$ cat config.mk
export PLATFORM = ihp-sg13g2
export DESIGN_NAME = func1_vector_gen_flat
export DESIGN_NICKNAME = d
export VERILOG_FILES = /design/src/rtl/func1_vector_gen_if.sv /design/src/rtl/func1_vector_gen.sv /design/src/flat_wrapper.sv
export SDC_FILE = /design/constraint.sdc
export NUM_CORES = 1
export LEC_CHECK = 0
export BUFFER_PORTS_ARGS = -buffer_cell sg13g2_buf_2
export CAP_MARGIN = 20
export CORE_AREA = 18 18 81 84
export CTS_CLUSTER_DIAMETER = 200
export CTS_CLUSTER_SIZE = 7
export DETAILED_ROUTE_END_ITERATION = 7
export DIE_AREA = 0 0 99 102
export PLACE_DENSITY = 0.64
export SLEW_MARGIN = 20
export SYNTH_ARGS = -nofsm -noshare
export SYNTH_HDL_FRONTEND = slang
export SYNTH_SLANG_ARGS = --single-unit
$ cat constraint.sdc
create_clock -name clk -period 1.2 [get_ports clk]
set_input_delay 0.18 -clock clk [delete_from_list [all_inputs] [get_ports clk]]
set_output_delay 0.18 -clock clk [all_outputs]
set_load 0.01 [all_outputs]
$ cat src/rtl/func1_vector_gen_if.sv
// Operand-stream bus between the func1 vector generator, its run controller
// and the downstream func1 evaluator.
interface func1_vector_gen_if #(
  parameter int N = 2
);
  localparam int W = 4 * N;

  logic         start;
  logic         abort;
  logic         pause;
  logic         out_ready;
  logic         out_valid;
  logic [N-1:0] a;
  logic [N-1:0] b;
  logic [N-1:0] c;
  logic [N-1:0] d;
  logic [W-1:0] vec_idx;
  logic         busy;
  logic         done;

  // Generator side
  modport master (
    input  start, abort, pause, out_ready,
    output out_valid, a, b, c, d, vec_idx, busy, done
  );

  // Controller / evaluator side
  modport slave (
    output start, abort, pause, out_ready,
    input  out_valid, a, b, c, d, vec_idx, busy, done
  );
endinterface

$ cat src/rtl/func1_vector_gen.sv
// Exhaustive operand sequencer for func1: walks vec_idx through 0..2^W-1 once
// per run and presents {a,b,c,d} slices over a valid/ready handshake.
module func1_vector_gen #(
  parameter int N = 2,
  parameter int W = 4 * N
) (
  input  logic               clk,
  input  logic               rst,
  func1_vector_gen_if.master bus
);

  typedef enum logic [1:0] {
    S_IDLE   = 2'd0,
    S_RUN    = 2'd1,
    S_PAUSED = 2'd2,
    S_DONE   = 2'd3
  } state_t;

  state_t       r_state;
  logic [W-1:0] r_idx;
  logic         r_valid;
  logic         r_busy;
  logic         r_done;

  logic         w_xfer;
  logic         w_last;

  assign w_xfer = r_valid & bus.out_ready;
  assign w_last = (r_idx == {W{1'b1}});

  // Run control FSM; every output is a register updated here.
  // Priority: rst > abort > start > pause.
  always_ff @(posedge clk) begin
    if (rst) begin
      r_state <= S_IDLE;
      r_idx   <= '0;
      r_valid <= 1'b0;
      r_busy  <= 1'b0;
      r_done  <= 1'b0;
    end else if (bus.abort) begin
      // A transfer coinciding with abort is dropped: no increment, no DONE.
      r_state <= S_IDLE;
      r_idx   <= '0;
      r_valid <= 1'b0;
      r_busy  <= 1'b0;
      r_done  <= 1'b0;
    end else begin
      case (r_state)
        S_IDLE, S_DONE: begin
          if (bus.start) begin
            r_idx  <= '0;
            r_busy <= 1'b1;
            r_done <= 1'b0;
            if (bus.pause) begin
              r_state <= S_PAUSED;
              r_valid <= 1'b0;
            end else begin
              r_state <= S_RUN;
              r_valid <= 1'b1;
            end
          end
        end
        S_RUN: begin
          // Pause only takes effect at a transfer boundary, so a stalled
          // vector keeps out_valid high until it is accepted.
          if (w_xfer) begin
            if (w_last) begin
              r_state <= S_DONE;
              r_valid <= 1'b0;
              r_busy  <= 1'b0;
              r_done  <= 1'b1;
            end else begin
              r_idx <= r_idx + 1'b1;
              if (bus.pause) begin
                r_state <= S_PAUSED;
                r_valid <= 1'b0;
              end
            end
          end
        end
        S_PAUSED: begin
          if (!bus.pause) begin
            r_state <= S_RUN;
            r_valid <= 1'b1;
          end
        end
        default: begin
          r_state <= S_IDLE;
          r_idx   <= '0;
          r_valid <= 1'b0;
          r_busy  <= 1'b0;
          r_done  <= 1'b0;
        end
      endcase
    end
  end

  assign bus.out_valid = r_valid;
  assign bus.vec_idx   = r_idx;
  assign bus.a         = r_idx[4*N-1:3*N];
  assign bus.b         = r_idx[3*N-1:2*N];
  assign bus.c         = r_idx[2*N-1:N];
  assign bus.d         = r_idx[N-1:0];
  assign bus.busy      = r_busy;
  assign bus.done      = r_done;

endmodule

$ cat src/flat_wrapper.sv
// flat-port wrapper written by rule: the top's interface ports become plain ports
module func1_vector_gen_flat 
#(
  parameter int N = 2,
  parameter int W = 4 * N
)
  (clk, rst, bus_start, bus_abort, bus_pause, bus_out_ready, bus_out_valid, bus_a, bus_b, bus_c, bus_d, bus_vec_idx, bus_busy, bus_done);
  func1_vector_gen_if #(.N(N)) bus_i ();
  input  logic clk;
  input  logic rst;
  input wire logic [$bits(bus_i.start)-1:0] bus_start;
  input wire logic [$bits(bus_i.abort)-1:0] bus_abort;
  input wire logic [$bits(bus_i.pause)-1:0] bus_pause;
  input wire logic [$bits(bus_i.out_ready)-1:0] bus_out_ready;
  output wire logic [$bits(bus_i.out_valid)-1:0] bus_out_valid;
  output wire logic [$bits(bus_i.a)-1:0] bus_a;
  output wire logic [$bits(bus_i.b)-1:0] bus_b;
  output wire logic [$bits(bus_i.c)-1:0] bus_c;
  output wire logic [$bits(bus_i.d)-1:0] bus_d;
  output wire logic [$bits(bus_i.vec_idx)-1:0] bus_vec_idx;
  output wire logic [$bits(bus_i.busy)-1:0] bus_busy;
  output wire logic [$bits(bus_i.done)-1:0] bus_done;
  assign bus_i.start = bus_start;
  assign bus_i.abort = bus_abort;
  assign bus_i.pause = bus_pause;
  assign bus_i.out_ready = bus_out_ready;
  assign bus_out_valid = bus_i.out_valid;
  assign bus_a = bus_i.a;
  assign bus_b = bus_i.b;
  assign bus_c = bus_i.c;
  assign bus_d = bus_i.d;
  assign bus_vec_idx = bus_i.vec_idx;
  assign bus_busy = bus_i.busy;
  assign bus_done = bus_i.done;
  func1_vector_gen #(.N(N), .W(W)) u_core (.clk(clk), .rst(rst), .bus(bus_i));
endmodule
==> qor.csv, run 1 <==
metric;value;unit
status;complete, no violations;
fin cells;141;
register area share after synthesis;45.64;%
Post-CTS Hold Buffers;0;
Placed Cells;134;
via count;776;
Worst VDD drop;2.190;mV
Layout Utilization;44.39;%
# setup viols final;0;
Root Driver;buf_2;
WL/cell;22.25;µm
largest net degree at the start of global routing;9;
Worst-Skew Late Latency;0.18;ns
Max-Cap Viols;0;
HPWL after DPL;2533;µm
minimum clock period after layout;1.152;ns
worst-path fanout max;8;
antenna violations before repair;0;
DR vias/cell;5.504;
Avg Inst Size Synth;14.69;µm²
Global Route Usage Sum;4.547;%
gpl congestion;0.4899;
CTS H-tree depth;1;
highest clock rate;867.9;MHz
Tightest Pin Transition;0.2112;ns
final-layout fill cell count;270;
setup TNS;0;ns
core box area;4010;µm²
Max Clock Skew;0.005224;ns
hold crit path type;input port to register;
grt ovf;0;
n_diodes;0;
Worst EP arrival;1.23;ns
Crit Path Category;register to register;
clk slew on worst S/H paths;0.09;ns
vias in the first global route;767;
P per Cell Area;449.2;nW/µm²
Lkg Pwr;141.2;nW
Final Power;0.0007996;W
Cell Area, Synth;1395;µm²
commonest cells after routing, fill and taps aside;28 x buf_2, 14 x buf_1, 13 x tiehi;
maximum buffer depth of the clock tree;2;
area grow syn2layout;27.57;%
register area;640.5;µm²
YS warnings;1;
Multi-input gate area;640.5;µm²
post-synth cell types;24;
CP Launch Type;register;
Final nets;148;
Die ar.;10100;µm²
crit end category;register;
cell count after synthesis;95;
Seq cells post-synth;13;
DIE HEIGHT;102;µm
final worst path period share;96.02;%
max-slew violation total from the final report;0;
row count;17;
most common cell after layout, fill and taps aside;buf_2;
fraction of layout cells with a size suffix above 1;23.40;%
final hold vios;0;
# Taps;0;
Initial Utilization;34.80;%
Clock Sinks;13;
first-pass GRT wire length;4932;µm
antenna-violating nets left;0;
TritonCTS Buffers;3;
initial drt markers;83;
CTS tree;built;
Post-Route WL;3137;µm
max-fanout violation count;0;
io pins;25;
Slew HR;91.58;%
number of detailed-route iterations in the first pass;5;
critical path required time;1.28;ns
drt drc;0;
Horiz. Die Dim;99;µm
IO Port Bufs;24;
-- state kept, by name, summed over array words and instances, names as in the netlist --
register and cells:
u_core.bus.vec_idx 8, u_core.bus.done 1, u_core.r_state 2, u_core.bus.out_valid 1, u_core.bus.busy 1
-- cell usage after synthesis (all sizes together) --
master / n / area, µm²
dfrbpq: 13 / 636.9
and3: 1 / 12.70
or2: 1 / 9.072
nor2: 8 / 58.06
nand2b: 2 / 18.14
a21o: 2 / 25.40
nor2b: 2 / 18.14
or3: 2 / 25.40
nor4: 2 / 21.77
a21oi: 5 / 45.36
and2: 1 / 9.072
and4: 1 / 14.52
a221oi: 2 / 29.03
nand4: 3 / 32.66
o21ai: 8 / 72.58
nand3: 6 / 54.43
nor3: 4 / 36.29
buf: 9 / 81.65
xnor2: 4 / 58.06
tiehi: 1 / 7.258
inv: 8 / 43.55
mux2: 1 / 19.96
nand2: 9 / 65.32
-- routing by layer --
metal / routed length [µm] / share of wire (%) / global-route usage, % / vias up
Metal5: 0 / 0 / 0 / -
Metal4: 109 / 3.5 / 0 / 0
Metal3: 1227 / 39 / 6.243 / 28
Metal2: 1799 / 57 / 12.60 / 342
Metal1: - / - / - / 406
-- where the power goes --
group          internal, W  total (W)  switching, W
clock            0.0000532   0.000153     0.0000995
combinational    0.0000212  0.0000562     0.0000350
sequential        0.000587   0.000591    0.00000398
-- timing repair --
action,CTS,global route
resized for setup,0,4
endpoints found under the hold margin,0,0
setup buffers,0,3
endpoints found under the setup margin,0,5
-- area by class of cell --
type / instances / share of cell area (%)
Clock buffer: 3 / 1.529
Clock inverter: 1 / 0.3058
Inverter: 8 / 2.446
Multi-Input combinational cell: 64 / 35.98
Sequential cell: 13 / 35.98
Tie cell: 13 / 5.301
Timing Repair Buffer: 39 / 18.45
-- path summary, 6_finish.rpt --
kind              cells past startpoint  slack (ns)              start                    end
setup / recovery                      6        0.05  u_core.r_state[0]  u_core.bus.vec_idx[5]
hold / removal                        3        0.21          bus_pause      u_core.r_state[1]
setup reg to reg                      6        0.05  u_core.r_state[0]  u_core.bus.vec_idx[5]
hold reg to reg                       2        0.31    u_core.bus.done        u_core.bus.done
-- logic make-up after synthesis --
family                    count (synthesis)  synth area share [%]
AOI/OAI and AO/OA                        17                 12.35
muxes                                     1                 1.430
and+or+nand+nor                          42                 26.92
DFF                                      13                 45.64
buffers and inverters                    17                 8.973
other                                     1                0.5202
xor gates and xnor gates                  4                 4.161
-- stage by stage --
stage	hold slack, ns	cell area [µm²]	setup WS, ns
final	0.2107	1780	0.04781
after global routing	0.2006	1780	-0.01370
after CTS	0.2019	1738	0.01715
after detailed placement	0.2956	1706	0.04270
after global placement	0.2803	1706	0.1008
after floorplan	0.2914	1482	0.1202
-- worst max-delay path: stages, from the launching register on --
cell	delay, ns
dfrbpq_2	0.24
nand2b_1	0.12
and2_1	0.11
a221oi_1	0.19
buf_2	0.14
mux2_2	0.17
nor2b_1	0.07
(Power assumes the default switching activity.)
==> run 2, diff against run 1 <==
--- a/config.mk
+++ b/config.mk
@@ -8,8 +8,8 @@
 export BUFFER_PORTS_ARGS = -buffer_cell sg13g2_buf_2
 export CAP_MARGIN = 20
 export CORE_AREA = 18 18 81 84
+export CTS_BUF_LIST = sg13g2_buf_4 sg13g2_buf_8
 export CTS_CLUSTER_DIAMETER = 200
-export CTS_CLUSTER_SIZE = 7
 export DETAILED_ROUTE_END_ITERATION = 7
 export DIE_AREA = 0 0 99 102
 export PLACE_DENSITY = 0.64
==> run 2 against run 1 <==
  * Utilization grew 0.36 points
  * Register-to-register slack about the same
  * Highest routed layer unchanged
  * Power up 6.1%
  * Setup slack worse by 0.00081 ns
  * Critical path type unchanged
  * Sequential power increased by 0.8%
  * Combinational power down 0.7%
  * Non-clock buffer count unchanged
==> qor.csv, run 2 (synthesis results as in run 1) <==
metric;value;unit
Max-Cap Viols;0;
slowest CP cell;dfrbpq_2;
final-layout fill cell count;270;
CTS tree;built;
commonest cells after routing, fill and taps aside;25 x buf_2, 14 x buf_1, 13 x tiehi;
GRT busiest layer;Metal2;
Root Driver;buf_4;
crit end category;register;
final hold vios;0;
Die ar.;10100;µm²
fin cells;141;
Tightest Pin Transition;0.2067;ns
CP Cell Sequence;nand2_1 > or3_1 > a221oi_1 > buf_2 > mux2_2 > nor2b_1;
max-slew violation total from the final report;0;
r2r startpoint;u_core.bus.vec_idx[2];
Lkg Pwr;140.8;nW
final worst path period share;96.08;%
Clock Sinks;13;
CP delay by family, top;simple AND/OR/NAND/NOR gates;
Placed Cells;134;
Final Power;0.0008485;W
P per Cell Area;472.9;nW/µm²
Initial Utilization;34.80;%
Max Clock Skew;0.003012;ns
Metal2 Wirelength;1826;µm
Worst VDD drop;2.689;mV
Final nets;148;
core box area;4010;µm²
Int Power;0.0007079;W
Metal4 GRT Util;0;%
clk slew on worst S/H paths;0.05;ns
n_diodes;0;
first-pass GRT wire length;4953;µm
combinational share of power;6.6;%
HPWL after DPL;2533;µm
vias in the first global route;771;
hold crit path type;input port to register;
maximum buffer depth of the clock tree;2;
Crit Path Category;register to register;
via count;789;
antenna violations before repair;0;
Metal4 wire len;158;µm
max-fanout violation count;0;
design area;1794;µm²
gpl congestion;0.4899;
fraction of layout cells with a size suffix above 1;22.70;%
hold wc startpoint;bus_pause;
io pins;25;
CP Launch Type;register;
Final WS setup;0.04700;ns
Worst EP arrival;1.22;ns
row count;17;
IO Port Bufs;24;
CP Launch Point;u_core.bus.vec_idx[2];
# setup viols final;0;
WP buf/inv;1;
status;complete, no violations;
Slew HR;91.76;%
minimum clock period after layout;1.153;ns
Layout Utilization;44.75;%
WL/cell;22.78;µm
CP peak stage delay;0.22;ns
largest net degree at the start of global routing;9;
Global Route Usage Sum;4.558;%
Horiz. Die Dim;99;µm
switching pwr;0.0001405;W
Post-Route WL;3212;µm
TritonCTS Buffers;3;
Worst-Skew Late Latency;0.18;ns
max reg flops;8;
Cell Area, Placed;1706;µm²
CTS H-tree depth;1;
Reg power frac;70.2;%
critical path required time;1.27;ns
highest clock rate;867.3;MHz
number of detailed-route iterations in the first pass;4;
drt drc;0;
DR vias/cell;5.596;
most common cell after layout, fill and taps aside;buf_2;
initial drt markers;77;
Reg2Reg Setup Slack;0.05;ns
Sw Ratio;16.55;%
Metal3 wire length;1227;µm
Metal2 global-route usage;12.65;%
grt ovf;0;
worst-path fanout max;5;
Metal3 GRT Util;6.243;%
area grow syn2layout;28.61;%
DIE HEIGHT;102;µm
Clk pwr share;23.2;%
# Taps;0;
Place WS;0.04270;ns
antenna-violating nets left;0;
[run 2: power by group through the flow]
stage / sequential, W / combinational (W) / clock [W]
floorplan: 0.000604 / 0.0000318 / 0
detailed placement: 0.000604 / 0.0000534 / 0
global route: 0.000595 / 0.0000629 / 0.000222
global placement: 0.000604 / 0.0000527 / 0
finish: 0.000596 / 0.0000558 / 0.000197
CTS: 0.000595 / 0.0000543 / 0.000201
[run 2: final cells by class]
cell class	count	area, µm²	area share (%)
clock buffer	3	43.55	2.427
multi-input combinational	64	640.5	35.69
clock inverter	1	5.443	0.3033
timing repair buffer	39	328.4	18.30
inverter	8	43.55	2.427
tie	13	94.35	5.258
sequential	13	638.7	35.59
[run 2: per-layer routing]
layer,share of wire (%),vias up
Metal2,57,352
Metal4,4.9,0
Metal3,38,29
Metal1,-,408
Metal5,0,-
[run 2: per-stage QoR]
stage | TNS (ns) | hold WS [ns]
2_1_floorplan | 0 | 0.2914
3_3_place_gp | 0 | 0.2803
3_5_place_dp | 0 | 0.2956
4_1_cts | 0 | 0.2103
5_1_grt | -0.07017 | 0.2193
6_report | 0 | 0.2214
[run 2: final timing paths]
kind / to / depth (start not counted)
max: u_core.bus.vec_idx[5] / 6
max reg2reg: u_core.bus.vec_idx[5] / 6
min reg2reg: u_core.bus.done / 2
min: u_core.r_state[1] / 3
[run 2: timing repair]
item | in CTS | in global routing
gates resized for setup | 0 | 3
setup buffers | 0 | 3
setup endpoints to repair | 0 | 3
hold buffers | 0 | 0
[run 2: worst reg2reg max path: cells and delay by family, from the launching register on]
family,cells,stage delay [ns]
buf+inv,1,0.14
mux,1,0.17
simple gates,3,0.37
compound gates,1,0.14
flops,1,0.22
==> run 3, diff against run 2 <==
--- a/config.mk
+++ b/config.mk
@@ -7,12 +7,11 @@
 export LEC_CHECK = 0
 export BUFFER_PORTS_ARGS = -buffer_cell sg13g2_buf_2
 export CAP_MARGIN = 20
-export CORE_AREA = 18 18 81 84
+export CORE_UTILIZATION = 28
 export CTS_BUF_LIST = sg13g2_buf_4 sg13g2_buf_8
 export CTS_CLUSTER_DIAMETER = 200
 export DETAILED_ROUTE_END_ITERATION = 7
-export DIE_AREA = 0 0 99 102
-export PLACE_DENSITY = 0.64
+export PLACE_DENSITY = 0.54
 export SLEW_MARGIN = 20
 export SYNTH_ARGS = -nofsm -noshare
 export SYNTH_HDL_FRONTEND = slang
==> run 3 against run 2 <==
  * Largest power group unchanged
  * Utilization is 7.4 points lower
  * Register-to-register slack better by 0.03 ns
  * Non-clock buffer count down 1
  * Flip-flop and latch count did not move
  * Critical path depth fell by 1
  * Sequential power is essentially flat
  * Setup slack gained 0.034 ns
  * Combinational power shrank 3%
  * Die area increased by 10%
  * Worst hold slack hardly changed
==> qor.csv, run 3 (synthesis results as in run 1) <==
metric;value;unit
Worst-Skew Late Latency;0.17;ns
Horiz. Die Dim;105.6;µm
DIE HEIGHT;105.6;µm
Global Route Usage Sum;3.978;%
status;complete, no violations;
R2R depth;5;
Metal2 Wirelength;1581;µm
Die ar.;11150;µm²
Metal4 wire len;32;µm
via count;754;
Slew HR;88.24;%
RSZ-0062 raised after global routing;false;
DR vias/cell;5.386;
crit end category;register;
Metal3 wire length;1377;µm
CP peak stage delay;0.28;ns
CP Launch Type;register;
row count;18;
Worst EP arrival;1.18;ns
commonest cells after routing, fill and taps aside;24 x buf_2, 14 x buf_1, 13 x tiehi;
P per Cell Area;473.4;nW/µm²
TritonCTS Buffers;3;
maximum buffer depth of the clock tree;2;
clk slew on worst S/H paths;0.05;ns
first-pass GRT wire length;4716;µm
max reg flops;8;
IO Port Bufs;24;
Post-Route WL;2992;µm
Root Driver;buf_4;
Lkg Pwr;191.0;nW
setup TNS;0;ns
io pins;25;
most common cell after layout, fill and taps aside;buf_2;
vias in the first global route;790;
max-slew violation total from the final report;0;
Crit Path Category;register to register;
largest net degree at the start of global routing;9;
number of detailed-route iterations in the first pass;4;
HPWL after DPL;2441;µm
Place WS;0.05229;ns
Final nets;147;
# Taps;0;
Max-Cap Viols;0;
Clock Sinks;13;
n_diodes;0;
minimum clock period after layout;1.119;ns
Max Clock Skew;0.0004322;ns
core box area;4768;µm²
slowest CP cell;a221oi_1;
Multi-input gate area;629.6;µm²
RR Endpoint;u_core.bus.vec_idx[6];
# setup viols final;0;
final worst path period share;93.26;%
Worst VDD drop;2.818;mV
area grow syn2layout;27.57;%
r2r startpoint;u_core.r_state[0];
CTS tree;built;
CTS H-tree depth;1;
max-fanout violation count;0;
antenna violations before repair;0;
CP Launch Point;u_core.r_state[0];
Initial Utilization;29.26;%
antenna-violating nets left;0;
register area;644.1;µm²
fraction of layout cells with a size suffix above 1;23.57;%
final hold vios;0;
drt drc;0;
Final WS setup;0.08089;ns
initial drt markers;43;
grt ovf;0;
critical path required time;1.26;ns
hold crit path type;input port to register;
gpl congestion;0.4710;
WL/cell;21.37;µm
Reg2Reg Setup Slack;0.08;ns
highest clock rate;893.6;MHz
worst-path fanout max;5;
Tightest Pin Transition;0.2949;ns
crit path capture;u_core.bus.vec_idx[6];
CP Cell Sequence;nand2b_1 > and2_1 > a221oi_1 > a21o_1 > and4_1;
final-layout fill cell count;318;
## run 3: cell types whose count changed in the layout (fill, tap and decap cells not counted)
cell and change:
buf_2 -1, nor4_1 +1, dfrbpq_2 +3, dfrbpq_1 -3
nor4_2 -1
## run 3: per-stage QoR
stage | std cells | util (%) | cell area, µm² | hold WS [ns] | power [W]
2_1_floorplan | 107 | - | 1482 | 0.2914 | 0.0006361
3_3_place_gp | 135 | 35.92 | 1713 | 0.2881 | 0.0006569
3_5_place_dp | 135 | 35.92 | 1713 | 0.3029 | 0.0006578
4_1_cts | 139 | 36.95 | 1762 | 0.2135 | 0.0008459
5_1_grt | 140 | 37.33 | 1780 | 0.2228 | 0.0008746
6_report | 140 | 37.33 | 1780 | 0.2213 | 0.0008426
## run 3: power breakdown
part           switching [W]  internal [W]   total, W
Clock              0.0000970     0.0000949   0.000192
Combinational      0.0000333     0.0000206  0.0000539
Sequential        0.00000347      0.000593   0.000597
## run 3: layer usage
metal	share of wire, %	GRT usage, %	vias up
Metal1	-	-	408
Metal5	0	0	-
Metal2	53	9.340	336
Metal4	1.1	0	0
Metal3	46	6.854	10
## run 3: how the worst min path moves through the flow
stage | start | endpoint | slack (ns) | cells after the start
final | bus_pause | u_core.r_state[1] | 0.22 | 3
after global routing | bus_pause | u_core.r_state[1] | 0.22 | 3
after CTS | bus_pause | u_core.r_state[1] | 0.21 | 3
after detailed placement | u_core.bus.busy | u_core.bus.busy | 0.30 | 2
after global placement | u_core.bus.done | u_core.bus.done | 0.29 | 2
after floorplan | bus_pause | u_core.r_state[1] | 0.29 | 2
## run 3: repair_timing
item,4_1_cts,5_1_grt
hold buffers,0,0
setup endpoints to repair,0,4
resized for setup,0,5
setup buffers,0,1
## run 3: worst max-delay path: cells and delay by family (launching register included)
family	cells	cell delay, ns
AOI/OAI and AO/OA	2	0.46
and+or+nand+nor	3	0.34
DFF	1	0.21
## run 3: layout make-up
class                   instances  share of cell area (%)
clock buffers                   3                   2.446
multi-input cells              64                   35.37
clock inverters                 1                  0.3058
repair buffers                 38                   17.94
inverters                       8                   2.446
tie cells                      13                   5.301
flip-flops and latches         13                   36.19
